<file path="src/rtl/hazard_stall_ctrl.sv">
// hazard_stall_ctrl
//   Pipeline sequencing controller for the 5-stage RV32I core. It works
//   alongside the forwarding unit and covers what forwarding cannot:
//   load-use hazards, data-memory wait freezes (with timeout detection) and
//   the IF/ID + ID/EX flush for a taken branch or jump resolved in EX.
//
// Parameters
//   MEM_TIMEOUT  freeze cycles after which mem_timeout asserts (1..2^TO_W-1)
//   TO_W         width of the freeze-cycle counter
//   CNT_W        width of the performance counters
//
// Ports
//   clk, rst        rising-edge clock, synchronous active-high reset
//   inst_id         instruction held in IF/ID (decode stage)
//   inst_ex         instruction held in ID/EX (execute stage)
//   branch_taken    EX resolved a taken branch/JAL/JALR this cycle
//   mem_busy        data memory not ready; the whole pipeline must hold
//   pc_en           PC register load enable
//   if_id_en        IF/ID register enable
//   if_id_flush     IF/ID loads a NOP
//   id_ex_flush     ID/EX loads a bubble
//   ex_mem_en       EX/MEM and MEM/WB enable
//   load_use_stall  status: load-use stall active this cycle
//   mem_timeout     sticky: a freeze exceeded MEM_TIMEOUT cycles
//   stall_cnt       load-use stall cycles (performance counter build only)
//   flush_cnt       branch-flush events (performance counter build only)
//
// Build option
//   HAZARD_PERF_CNT_EN  when defined, stall_cnt/flush_cnt are real saturating
//                       counters; otherwise they are tied to zero.
//
// State  | meaning
// -------+-----------------------------------------------------------------
// RUN    | pipeline flowing; stall/flush decided per cycle
// FREEZE | data memory busy; everything held, taken branches remembered

module hazard_stall_ctrl #(
    parameter int MEM_TIMEOUT = 255,
    parameter int TO_W        = 8,
    parameter int CNT_W       = 16
) (
    input  logic             clk,
    input  logic             rst,
    input  logic [31:0]      inst_id,
    input  logic [31:0]      inst_ex,
    input  logic             branch_taken,
    input  logic             mem_busy,
    output logic             pc_en,
    output logic             if_id_en,
    output logic             if_id_flush,
    output logic             id_ex_flush,
    output logic             ex_mem_en,
    output logic             load_use_stall,
    output logic             mem_timeout,
    output logic [CNT_W-1:0] stall_cnt,
    output logic [CNT_W-1:0] flush_cnt
);

    typedef enum logic [0:0] {
        RUN    = 1'b0,
        FREEZE = 1'b1
    } state_t;

    localparam logic [TO_W-1:0] TO_LIM = TO_W'(MEM_TIMEOUT - 1);

    state_t          state_q, state_d;
    logic            flush_pend_q, flush_pend_d;
    logic [TO_W-1:0] wait_cnt_q, wait_cnt_d;
    logic            timeout_q, timeout_d;

    // ---------------------------------------------------------------
    // Load-use decode
    // ---------------------------------------------------------------
    logic [6:0] opc_id;
    logic [4:0] rd_ex;
    logic       ld_ex;
    logic       use_rs1;
    logic       use_rs2;
    logic       hazard;

    assign opc_id = inst_id[6:0];
    assign rd_ex  = inst_ex[11:7];
    // A load into x0 produces nothing to wait for.
    assign ld_ex  = (inst_ex[6:0] == 7'b0000011) && (rd_ex != 5'd0);

    always_comb begin
        use_rs1 = 1'b0;
        use_rs2 = 1'b0;
        case (opc_id)
            7'b0110011: begin use_rs1 = 1'b1; use_rs2 = 1'b1; end // R-type
            7'b0100011: begin use_rs1 = 1'b1; use_rs2 = 1'b1; end // store
            7'b1100011: begin use_rs1 = 1'b1; use_rs2 = 1'b1; end // branch
            7'b0010011: use_rs1 = 1'b1;                           // OP-IMM
            7'b0000011: use_rs1 = 1'b1;                           // load
            7'b1100111: use_rs1 = 1'b1;                           // JALR
            default:    ;                                         // U/J/unknown
        endcase
    end

    assign hazard = ld_ex &&
                    ((use_rs1 && (inst_id[19:15] == rd_ex)) ||
                     (use_rs2 && (inst_id[24:20] == rd_ex)));

    // Bits of the instruction words that play no part in hazard decode.
    logic unused_inst_bits;
    assign unused_inst_bits = ^{inst_id[31:25], inst_id[14:7], inst_ex[31:12]};

    // ---------------------------------------------------------------
    // Next-state and control outputs
    // ---------------------------------------------------------------
    logic do_freeze;
    logic do_flush;
    logic do_stall;

    always_comb begin
        state_d      = state_q;
        flush_pend_d = flush_pend_q;
        wait_cnt_d   = wait_cnt_q;
        timeout_d    = timeout_q;
        do_freeze    = 1'b0;
        do_flush     = 1'b0;
        do_stall     = 1'b0;

        case (state_q)
            RUN: begin
                if (mem_busy) begin
                    do_freeze    = 1'b1;
                    flush_pend_d = branch_taken;
                    state_d      = FREEZE;
                end else if (branch_taken) begin
                    do_flush = 1'b1;
                end else if (hazard) begin
                    do_stall = 1'b1;
                end
            end
            FREEZE: begin
                if (mem_busy) begin
                    do_freeze    = 1'b1;
                    flush_pend_d = flush_pend_q | branch_taken;
                    if (wait_cnt_q != {TO_W{1'b1}}) begin
                        wait_cnt_d = wait_cnt_q + 1'b1;
                    end
                    // Judge on the updated count so the flag rises at the end
                    // of the MEM_TIMEOUT-th busy cycle of the freeze.
                    if (wait_cnt_d >= TO_LIM) begin
                        timeout_d = 1'b1;
                    end
                end else begin
                    wait_cnt_d   = '0;
                    flush_pend_d = 1'b0;
                    state_d      = RUN;
                    if (flush_pend_q || branch_taken) begin
                        do_flush = 1'b1;
                    end else if (hazard) begin
                        do_stall = 1'b1;
                    end
                end
            end
            default: begin
                state_d = RUN;
            end
        endcase
    end

    always_comb begin
        pc_en          = 1'b1;
        if_id_en       = 1'b1;
        ex_mem_en      = 1'b1;
        if_id_flush    = 1'b0;
        id_ex_flush    = 1'b0;
        load_use_stall = 1'b0;

        if (rst) begin
            pc_en       = 1'b0;
            if_id_en    = 1'b0;
            ex_mem_en   = 1'b0;
            if_id_flush = 1'b1;
            id_ex_flush = 1'b1;
        end else if (do_freeze) begin
            pc_en     = 1'b0;
            if_id_en  = 1'b0;
            ex_mem_en = 1'b0;
        end else if (do_flush) begin
            if_id_flush = 1'b1;
            id_ex_flush = 1'b1;
        end else if (do_stall) begin
            // The bubble pushes the load on to MEM, so this lasts one cycle.
            pc_en          = 1'b0;
            if_id_en       = 1'b0;
            id_ex_flush    = 1'b1;
            load_use_stall = 1'b1;
        end
    end

    // ---------------------------------------------------------------
    // State registers
    // ---------------------------------------------------------------
    always_ff @(posedge clk) begin
        if (rst) begin
            state_q      <= RUN;
            flush_pend_q <= 1'b0;
            wait_cnt_q   <= '0;
            timeout_q    <= 1'b0;
        end else begin
            state_q      <= state_d;
            flush_pend_q <= flush_pend_d;
            wait_cnt_q   <= wait_cnt_d;
            timeout_q    <= timeout_d;
        end
    end

    assign mem_timeout = timeout_q;

    // ---------------------------------------------------------------
    // Performance counters
    // ---------------------------------------------------------------
`ifdef HAZARD_PERF_CNT_EN
    logic [CNT_W-1:0] stall_cnt_q;
    logic [CNT_W-1:0] flush_cnt_q;

    always_ff @(posedge clk) begin
        if (rst) begin
            stall_cnt_q <= '0;
            flush_cnt_q <= '0;
        end else begin
            if (load_use_stall && (stall_cnt_q != {CNT_W{1'b1}})) begin
                stall_cnt_q <= stall_cnt_q + 1'b1;
            end
            if (do_flush && (flush_cnt_q != {CNT_W{1'b1}})) begin
                flush_cnt_q <= flush_cnt_q + 1'b1;
            end
        end
    end

    assign stall_cnt = stall_cnt_q;
    assign flush_cnt = flush_cnt_q;
`else
    assign stall_cnt = '0;
    assign flush_cnt = '0;
`endif

endmodule
</file>
<file path="config.mk">
export PLATFORM = asap7
export DESIGN_NAME = hazard_stall_ctrl
export DESIGN_NICKNAME = d
export VERILOG_FILES = /design/src/rtl/hazard_stall_ctrl.sv
export SDC_FILE = /design/constraint.sdc
export NUM_CORES = 1
export LEC_CHECK = 0
export BUFFER_PORTS_ARGS = -buffer_cell BUFx2_ASAP7_75t_R
export CORE_MARGIN = 1
export CORE_UTILIZATION = 30
export CORNER = TC
export CTS_CLUSTER_DIAMETER = 8
export DETAILED_ROUTE_END_ITERATION = 10
export PLACE_DENSITY = 0.71
export SETUP_SLACK_MARGIN = 40.0
export SKIP_CTS_REPAIR_TIMING = 1
export SKIP_LAST_GASP = 1
export SYNTH_ARGS = -nofsm -noshare
export SYNTH_HDL_FRONTEND = slang
export SYNTH_SLANG_ARGS = --single-unit
</file>
<file path="constraint.sdc">
# times in ps, capacitances in fF
create_clock -name clk -period 240 [get_ports clk]
set_clock_uncertainty 5 [all_clocks]
set_input_delay 48 -clock clk [delete_from_list [all_inputs] [get_ports clk]]
set_output_delay 48 -clock clk [all_outputs]
set_load 1 [all_outputs]
</file>
==> results by group, run 1 <==
Outcome
  – Outcome: finished with violations
  – Failing checks: negative setup slack

Critical path
  – CP Launch Type: input port
  – CP max-delay cell: OR4x1
  – WP data arrival: 225 ps
  – Max stage delay on crit path: roughly 45 ps
  – Most frequent CP cell: OR4x1
  – Worst setup EP type: output pin
  – Crit path required time: approximately 190 ps
  – FF-to-FF path depth: 6
  – CP cell instances: BUFx6f > OR4x1 > OR4x1 > OR3x1 > OA31x2 > BUFx3
  – R2r setup slk: around 0.22 ps
  – Crit-path max FO: 2
  – Kind of critical path: input port to output pin

Synthesis
  – Seq cells post-synth: 11
  – Synth area leaders: DFFHQNx1 (18%), BUFx2 (14%), XOR2x2 (7.9%), XNOR2x2 (5.3%), OA21x2 (5.0%)
  – FFs w/ async S/R, synth: 0%
  – Syn. warnings: 1
  – Sequential element share of the synthesized area: 17.6%
  – Syn Area/Cell: about 0.12 um^2
  – Mapped Cells: around 160
  – Yosys top cell by area: DFFHQNx1
  – Share of the synthesized area in the top cell type: between 10% and 20%
  – Netlist cell types: 31
  – Mapped cell area: between 15 and 20 um^2
  – Post-synth top flop: DFFHQNx1

Floorplanning
  – CORE AREA: 58.4 um^2
  – DIE AREA: around 96 um^2
  – Die Wd: approximately 10 um
  – Num ports: 107
  – Rows: 28
  – Chip height: about 10 um
  – Initial core utilization: 31.2%

Placed design
  – Routability cong.: about 0.53
  – Post-place instance area: between 20 and 25 um^2
  – Pre-CTS setup slack: -39.2 ps
  – Final HPWL DP: 325 um
  – I/O Buffers: 39

Global routing
  – Largest net degree at the start of global routing: 11
  – First-pass GRT wire length: approximately 610 um
  – Vias in the first global route: about 1.4k
  – Total gr overflow: 0
  – GRT Total Usage: under 10%

STA
  – Final worst slack: -38.3 ps
  – Relative slew margins: between 80 and 90%
  – Max Freq: between 3000 and 4000 MHz
  – Hold WS: approximately 23 ps
  – Setup-failing EPs final: 5
  – Tmin final: approximately 280 ps
  – Worst Tran Pin Value: ~55 ps
  – Crit share post-route: 116%
  – Hold Fails Final Rpt: 0
  – RSZ-0062 raised after global routing: yes
  – Slew Viols, Final: 0
  – Setup TNS: -139 ps

Drt
  – WL M3: 175 um
  – Post-route ant nets: 0
  – DR pass1 iterations: 4
  – Routed len/inst: 1.46 um
  – Starting DRT DRC Count: 13
  – Vias: 1441
  – Final wirelength: just under 400 um
  – DRT M2 WL: ~130 um
  – DR vias/cell: about 5.4
  – M4 WL post-DR: ~64 um
  – Residual DRC: 0

Power
  – Static leakage: approximately 0.019 uW
  – VDD IR max: roughly 0.0011 V
  – Cell Pwr Density: 6260 mW/mm^2
  – Post-route total power: between 100 and 150 uW

Hold path
  – Hold WC Path Type: input port to flop
  – Hold path depth: 2

CTS
  – TritonCTS clock tree: done
  – Inserted Clock Buffers: 3
  – Clock transition at path regs: ~21 ps
  – Worst-Skew Late Latency: between 40 and 50 ps
  – Clock tree buffer depth: 2
  – Deepest level of the CTS H-tree: 1
  – CTS Sinks: 11
  – Clk root buf: BUFx2

Final layout
  – ANT cells: 0
  – Post-route cell area: roughly 23 um^2
  – Final #Nets: 280
  – Synth-to-Final Area Change: 29.0%
  – Filler Cells Inserted: 318
  – Share of layout cells above drive strength 1: between 50% and 60%

Job
  – Max_cap viols: 0
layout by cell type, fill, tap and decap left out, types with 5 or more instances in the layout:
master,instances
XOR2x2,9
BUFx2,34
NOR2x1,7
DFFHQNx1,8
OR3x1,8
BUFx3,24
OA21x2,9
INVx1,12
OR4x1,6
OAI21x1,5
TIELOx1,32
NAND2x1,6
XNOR2x2,6
layer usage:
layer  GRT usage, %  share of wire [%]
M3             8.60                 45
M5             1.66                5.4
M7                0                  0
M6                0                  0
M4             4.40                 16
M2             9.21                 33
worst paths after layout:
path | from | to
worst max-delay path | inst_ex[3] | if_id_en
worst max register to register | state_q | wait_cnt_q[5]
worst min register to register | mem_timeout | mem_timeout
worst min-delay path | rst | flush_pend_q
per-stage QoR:
stage / instances / util [%]
after detailed placement: 256 / 37.7
after CTS: 260 / 38.2
final: 267 / 40.2
after global placement: 256 / 37.7
after floorplan: 189 / -
after global routing: 267 / 40.2
report_power, final:
part | leakage (uW) | switching, uW | internal [uW]
sequential | 0.00259 | 1.49 | 55.4
combinational | 0.0164 | 24.5 | 30.0
clock | 0.000273 | 18.8 | 16.9
cell type report:
type | count | area [um^2] | area share (%)
inverter | 12 | 0.525 | 2.23
timing repair buffer | 58 | 4.87 | 20.7
sequential | 11 | 3.25 | 13.8
clock buffer | 4 | 0.292 | 1.24
tie | 32 | 1.40 | 5.96
tap | 56 | 1.63 | 6.95
multi-input combinational | 94 | 11.5 | 49.0
kinds of logic after synthesis:
group / Yosys count / share of synthesized area (%)
XOR/XNOR: 15 / 13.2
AND/OR/NAND/NOR: 47 / 25.6
AO/OA/AOI/OAI: 32 / 23.1
buffers and inverters: 52 / 20.2
flip-flops: 11 / 17.6
other: 1 / 0.240
cells in the mapped netlist (5+ instances only):
library cell,instances
BUFx2,34
DFFHQNx1,11
INVx1,12
NAND2x1,6
NOR2x1,8
OA21x2,9
OAI21x1,5
OR3x1,8
OR4x1,6
XNOR2x2,6
XOR2x2,9
sequential cells by signal, summed over array words and instances (netlist names):
name and cells:
mem_timeout 1, wait_cnt_q 8, state_q 1, flush_pend_q 1
worst max-delay path, delay by kind of cell:
| family | cells | cell delay (ps) |
|---|---|---|
| AND/OR/NAND/NOR | 3 | 117 |
| buffers and inverters | 2 | 32 |
| AO/OA/AOI/OAI | 1 | 27 |
Note: power is estimated with default switching activity, not from simulation.
==> run 2, diff against run 1 <==
Settings changed: ABC_AREA set to 1, PLACE_DENSITY 0.71 to 0.72.
==> results by group, run 2 <==
Critical path
  – FF-to-FF path depth: 6
  – WP data arrival: approximately 240 ps
  – Crit-path max FO: 3
  – Worst setup EP type: output pin
  – Crit path required time: 187 ps
  – Kind of critical path: flop to output pin
  – R2r setup slk: 17 ps
  – CP Launch Type: flop

Global routing
  – GRT Total Usage: just under 5%
  – Vias in the first global route: ~1.4k
  – Largest net degree at the start of global routing: 9
  – Total gr overflow: 0
  – First-pass GRT wire length: between 500 and 600 um

Floorplanning
  – Num ports: approximately 110
  – CORE AREA: around 55 um^2
  – Initial core utilization: 31.4%
  – Chip height: between 9 and 10 um
  – Die Wd: between 9 and 10 um
  – DIE AREA: a little over 90 um^2
  – Rows: 27

STA
  – Max Freq: ~3400 MHz
  – Worst Tran Pin Value: about 51 ps
  – Crit share post-route: 122%
  – Tmin final: 294 ps
  – Slew Viols, Final: 0
  – Setup TNS: -195 ps
  – Relative slew margins: between 80 and 90%
  – RSZ-0062 raised after global routing: yes
  – Setup-failing EPs final: 5
  – Hold WS: about 19 ps
  – Final worst slack: -53.5 ps
  – Hold Fails Final Rpt: 0

Final layout
  – Final #Nets: 284
  – Sequential cell area: around 3.3 um^2
  – Max FFs per register: 8
  – Multi-input logic area: around 11 um^2
  – Most common cell after layout, fill and taps aside: BUFx2
  – Filler Cells Inserted: 294
  – Finished Core Util: 41.4%
  – Synth-to-Final Area Change: 31.8%
  – Most frequent cells in the layout: BUFx2 (40), TIELOx1 (32), NAND2x1 (17), BUFx3 (17)
  – ANT cells: 0
  – Share of layout cells above drive strength 1: ~46%
  – Largest Register: wait_cnt_q

Job
  – Max_cap viols: 0

CTS
  – Worst-Skew Late Latency: 41 ps
  – TritonCTS clock tree: done
  – CTS Sinks: 11
  – Clk root buf: BUFx2
  – Inserted Clock Buffers: 3
  – Clock tree buffer depth: 2
  – Deepest level of the CTS H-tree: 1
  – Clock transition at path regs: between 20 and 25 ps

Power
  – Sw Share: a little under a third
  – Part of the power in the clock network: 26.9%
  – Cell Pwr Density: 5910 mW/mm^2
  – Post-route total power: 135 uW
  – Static leakage: approximately 0.019 uW
  – Comb pwr share: a little under a third
  – Switch Pwr: between 40 and 50 uW
  – VDD IR max: 0.00155 V
  – Sequential share of power: roughly 42%
  – Int Pwr: approximately 93 uW

Drt
  – Final wirelength: approximately 380 um
  – Routed len/inst: 1.41 um
  – Vias: between 1k and 1.5k
  – Starting DRT DRC Count: 20
  – DR vias/cell: between 5 and 6
  – Residual DRC: 0
  – Post-route ant nets: 0
  – DR pass1 iterations: 2

Outcome
  – Outcome: finished with violations
  – Failing checks: negative setup slack

Synthesis
  – FFs w/ async S/R, synth: 0%
  – Synth area leaders: DFFHQNx1 (19%), BUFx2 (14%), NAND2x1 (8.6%), NOR2x1 (7.6%), XNOR2x2 (6.5%)
  – Seq cells post-synth: 11
  – Most frequent cell after synthesis: BUFx2
  – Post-synth top flop: DFFHQNx1
  – Sequential element share of the synthesized area: between 10% and 20%
  – Most frequent cells after synthesis: BUFx2 (34), INVx1 (17), NAND2x1 (17), NOR2x1 (15), DFFHQNx1 (11)
  – Yosys top cell by area: DFFHQNx1
  – Mapped cell area: about 17 um^2
  – Syn Area/Cell: 0.108 um^2
  – Share of the synthesized area in the top cell type: 18.5%
  – Netlist cell types: 29
  – Mapped Cells: 160
  – Syn. warnings: 1

Placed design
  – Routability cong.: about 0.53
  – Final HPWL DP: about 320 um
  – Pre-CTS setup slack: -26.9 ps
  – I/O Buffers: 39

Hold path
  – Hold WC Path Type: input port to flop
  – Hold path depth: 2
-- run 2: changes by cell type after synthesis, moves of 4 or more --
cell     before  now
AND3x1        1    7
OR3x1         8    2
NOR2x1        8   15
NAND2x1       6   17
NAND3x1       0    4
INVx1        12   17
XOR2x2        9    4
OR2x2         4    0
OR4x1         6    2
-- run 2: through the flow --
| stage | instances | area [um^2] |
|---|---|---|
| final | 269 | 22.8 |
| after global routing | 269 | 22.8 |
| after CTS | 261 | 21.5 |
| after detailed placement | 257 | 21.3 |
| after global placement | 257 | 21.3 |
| after floorplan | 191 | 18.8 |
-- run 2: area by class of cell --
type	count	share of cell area, %
Clock buffer	4	1.28
Inverter	20	4.60
Multi-Input combinational cell	93	47.5
Sequential cell	11	14.3
Tap cell	54	6.90
Tie cell	32	6.13
Timing Repair Buffer	55	19.3
-- run 2: per-layer routing --
| layer | vias to the layer above | track usage, % | routed length [um] |
|---|---|---|---|
| M1 | 555 | - | - |
| M2 | 699 | 10.1 | 128 |
| M3 | 110 | 8.81 | 158 |
| M4 | 30 | 2.78 | 67 |
| M5 | 0 | 2.38 | 26 |
| M6 | 0 | 0 | 0 |
| M7 | - | 0 | 0 |
-- run 2: kinds of logic (layout without fill, tap and decap cells) --
kind of cell	after synthesis	count (layout)	synth area share [%]
other cells	1	32	0.253
compound gates	21	21	14.2
simple gates	61	61	36.4
xor+xnor	11	11	10.2
buf+inv	55	79	20.5
flops	11	11	18.5
-- run 2: worst paths after layout --
| path | startpoint | end |
|---|---|---|
| max | state_q | pc_en |
| min | rst | wait_cnt_q[3] |
| max reg2reg | wait_cnt_q[3] | wait_cnt_q[3] |
| min reg2reg | mem_timeout | mem_timeout |
-- run 2: worst max-delay path: stages, from the launching register on --
cell and delay (ps):
DFFHQNx1 72, INVx6 12, AOI21x1 16, AND4x1 33, NAND2x1 17, OA21x2 28, BUFx2 20
-- run 2: power groups by stage --
| stage | clock (uW) | sequential, uW | combinational (uW) |
|---|---|---|---|
| finish | 36.3 | 56.9 | 41.5 |
| global route | 38.4 | 57.0 | 43.7 |
| CTS | 36.4 | 57.0 | 40.4 |
| detailed placement | 0 | 59.2 | 40.2 |
| global placement | 0 | 59.2 | 40.0 |
| floorplan | 0 | 58.8 | 33.7 |
==> run 3, diff against run 2 <==
==> constraint.sdc (replaced) <==
# times in ps, capacitances in fF
create_clock -name clk -period 240 [get_ports clk]
set_clock_uncertainty 5 [all_clocks]
set_input_delay 12 -clock clk [delete_from_list [all_inputs] [get_ports clk]]
set_output_delay 12 -clock clk [all_outputs]
set_load 1 [all_outputs]
==> results by group, run 3 (synthesis gave the netlist of run 2 again) <==
Floorplanning
  – Initial core utilization: a little under a third
  – CORE AREA: around 55 um^2
  – Die Wd: ~9.6 um
  – Num ports: about 110
  – Rows: 27
  – DIE AREA: between 90 and 100 um^2
  – Chip height: around 9.6 um

Drt
  – Vias: about 1.3k
  – DR vias/cell: about 4.9
  – Post-route ant nets: 0
  – Routed len/inst: roughly 1.3 um
  – Final wirelength: 359 um
  – DRT M2 WL: approximately 120 um
  – WL M3: approximately 150 um
  – Starting DRT DRC Count: 35
  – M4 WL post-DR: slightly below 40 um
  – DR pass1 iterations: 3
  – Residual DRC: 0

Critical path
  – Worst setup EP type: output pin
  – Crit path required time: about 220 ps
  – RR Startpoint: wait_cnt_q[2]
  – CP Launch Type: flop
  – Kind of critical path: flop to output pin
  – WP data arrival: approximately 240 ps
  – Crit path from: state_q
  – Crit-path max FO: 3

Final layout
  – Most common cell after layout, fill and taps aside: BUFx2
  – Synth-to-Final Area Change: 32.7%
  – ANT cells: 0
  – Final #Nets: roughly 290
  – Finished Core Util: a little over two fifths
  – Max FFs per register: 8
  – Largest Register: wait_cnt_q
  – Share of layout cells above drive strength 1: a little under half
  – Most frequent cells in the layout: BUFx2 (44), TIELOx1 (32), NAND2x1 (16), INVx1 (14), NOR2x1 (14)

STA
  – RSZ-0062 raised after global routing: yes
  – Slew Viols, Final: 0
  – Final worst slack: -15.6 ps
  – Relative slew margins: ~84%
  – Hold Fails Final Rpt: 0
  – Crit share post-route: 106%
  – Worst Tran Pin Value: 51.0 ps
  – Setup-failing EPs final: 4
  – Setup TNS: -35.4 ps
  – Tmin final: roughly 260 ps
  – Max Freq: between 3000 and 4000 MHz

Hold path
  – Hold wc startpoint: mem_busy
  – Hold WC Path Type: input port to flop

Placed design
  – Pre-CTS setup slack: 6.59 ps
  – I/O Buffers: 39
  – Final HPWL DP: 303 um
  – Routability cong.: around 0.52

Power
  – Comb pwr share: ~31%
  – Int Pwr: approximately 93 uW
  – Post-route total power: approximately 130 uW
  – Part of the power in the clock network: a little over a quarter
  – Sw Share: between 30% and 40%
  – Static leakage: approximately 0.019 uW
  – VDD IR max: 0.00155 V
  – Cell Pwr Density: between 5000 and 6000 mW/mm^2
  – Sequential share of power: a little over two fifths
  – Switch Pwr: slightly above 40 uW

Global routing
  – GRT Total Usage: 4.75%
  – Largest net degree at the start of global routing: 9
  – Vias in the first global route: between 1k and 1.5k
  – Total gr overflow: 0
  – First-pass GRT wire length: ~540 um

CTS
  – Inserted Clock Buffers: 3
  – TritonCTS clock tree: done
  – CTS Sinks: 11
  – Clk root buf: BUFx2
  – Clock tree buffer depth: 2
  – Worst-Skew Late Latency: between 40 and 50 ps
  – Clock transition at path regs: 22 ps
  – Deepest level of the CTS H-tree: 1

Job
  – Max_cap viols: 0

Outcome
  – Outcome: finished with violations
  – Failing checks: negative setup slack
==> run 3: changes by cell type in the layout (fill, tap and decap cells not counted), sizes merged <==
cell and change:
BUF +1
==> run 3: worst paths after layout <==
check	endpoint	slack (ps)	cells after the start
hold / removal	state_q	1	3
hold reg to reg	mem_timeout	48	1
setup reg to reg	mem_timeout	14	7
setup / recovery	if_id_en	-16	6
==> run 3: through the flow <==
stage                     cell area (um^2)  instances  hold WS [ps]
after global placement                21.1        255          29.9
after floorplan                       18.8        191          13.9
after detailed placement              21.1        255          29.0
after global routing                  23.0        270          2.40
after CTS                             21.4        259         -16.4
final                                 23.0        270          1.46
==> run 3: critical path, stage by stage, from the launching register on <==
cell and delay, ps:
DFFHQNx1 72, INVx6 11, AOI21x1 16, AND4x1 33, NAND2x1 17, OA21x2 28
BUFx2 20
==> run 3: layout make-up <==
class                           instances  area (um^2)
Fill cell                             303         32.1
Timing Repair Buffer                   56         4.49
Clock buffer                            4        0.292
Sequential cell                        11         3.27
Tie cell                               32         1.40
Multi-Input combinational cell         93         10.9
Inverter                               20         1.05
Tap cell                               54         1.57
==> run 3: metal layers <==
| layer | global-route usage (%) | part of all wire [%] | up-vias |
|---|---|---|---|
| M3 | 8.14 | 40 | 89 |
| M7 | 0 | 0 | - |
| M6 | 0 | 0 | 0 |
| M4 | 2.92 | 11 | 56 |
| M1 | - | - | 557 |
| M5 | 4.57 | 16 | 0 |
| M2 | 8.22 | 32 | 628 |
==> run 3: power by group through the flow <==
stage	registers, uW	logic [uW]	clock network [uW]
6_report	56.9	41.1	36.5
5_1_grt	56.9	43.8	39.2
4_1_cts	57.0	39.3	37.2
3_5_place_dp	59.2	39.3	0
3_3_place_gp	59.2	39.1	0
2_1_floorplan	58.8	33.7	0
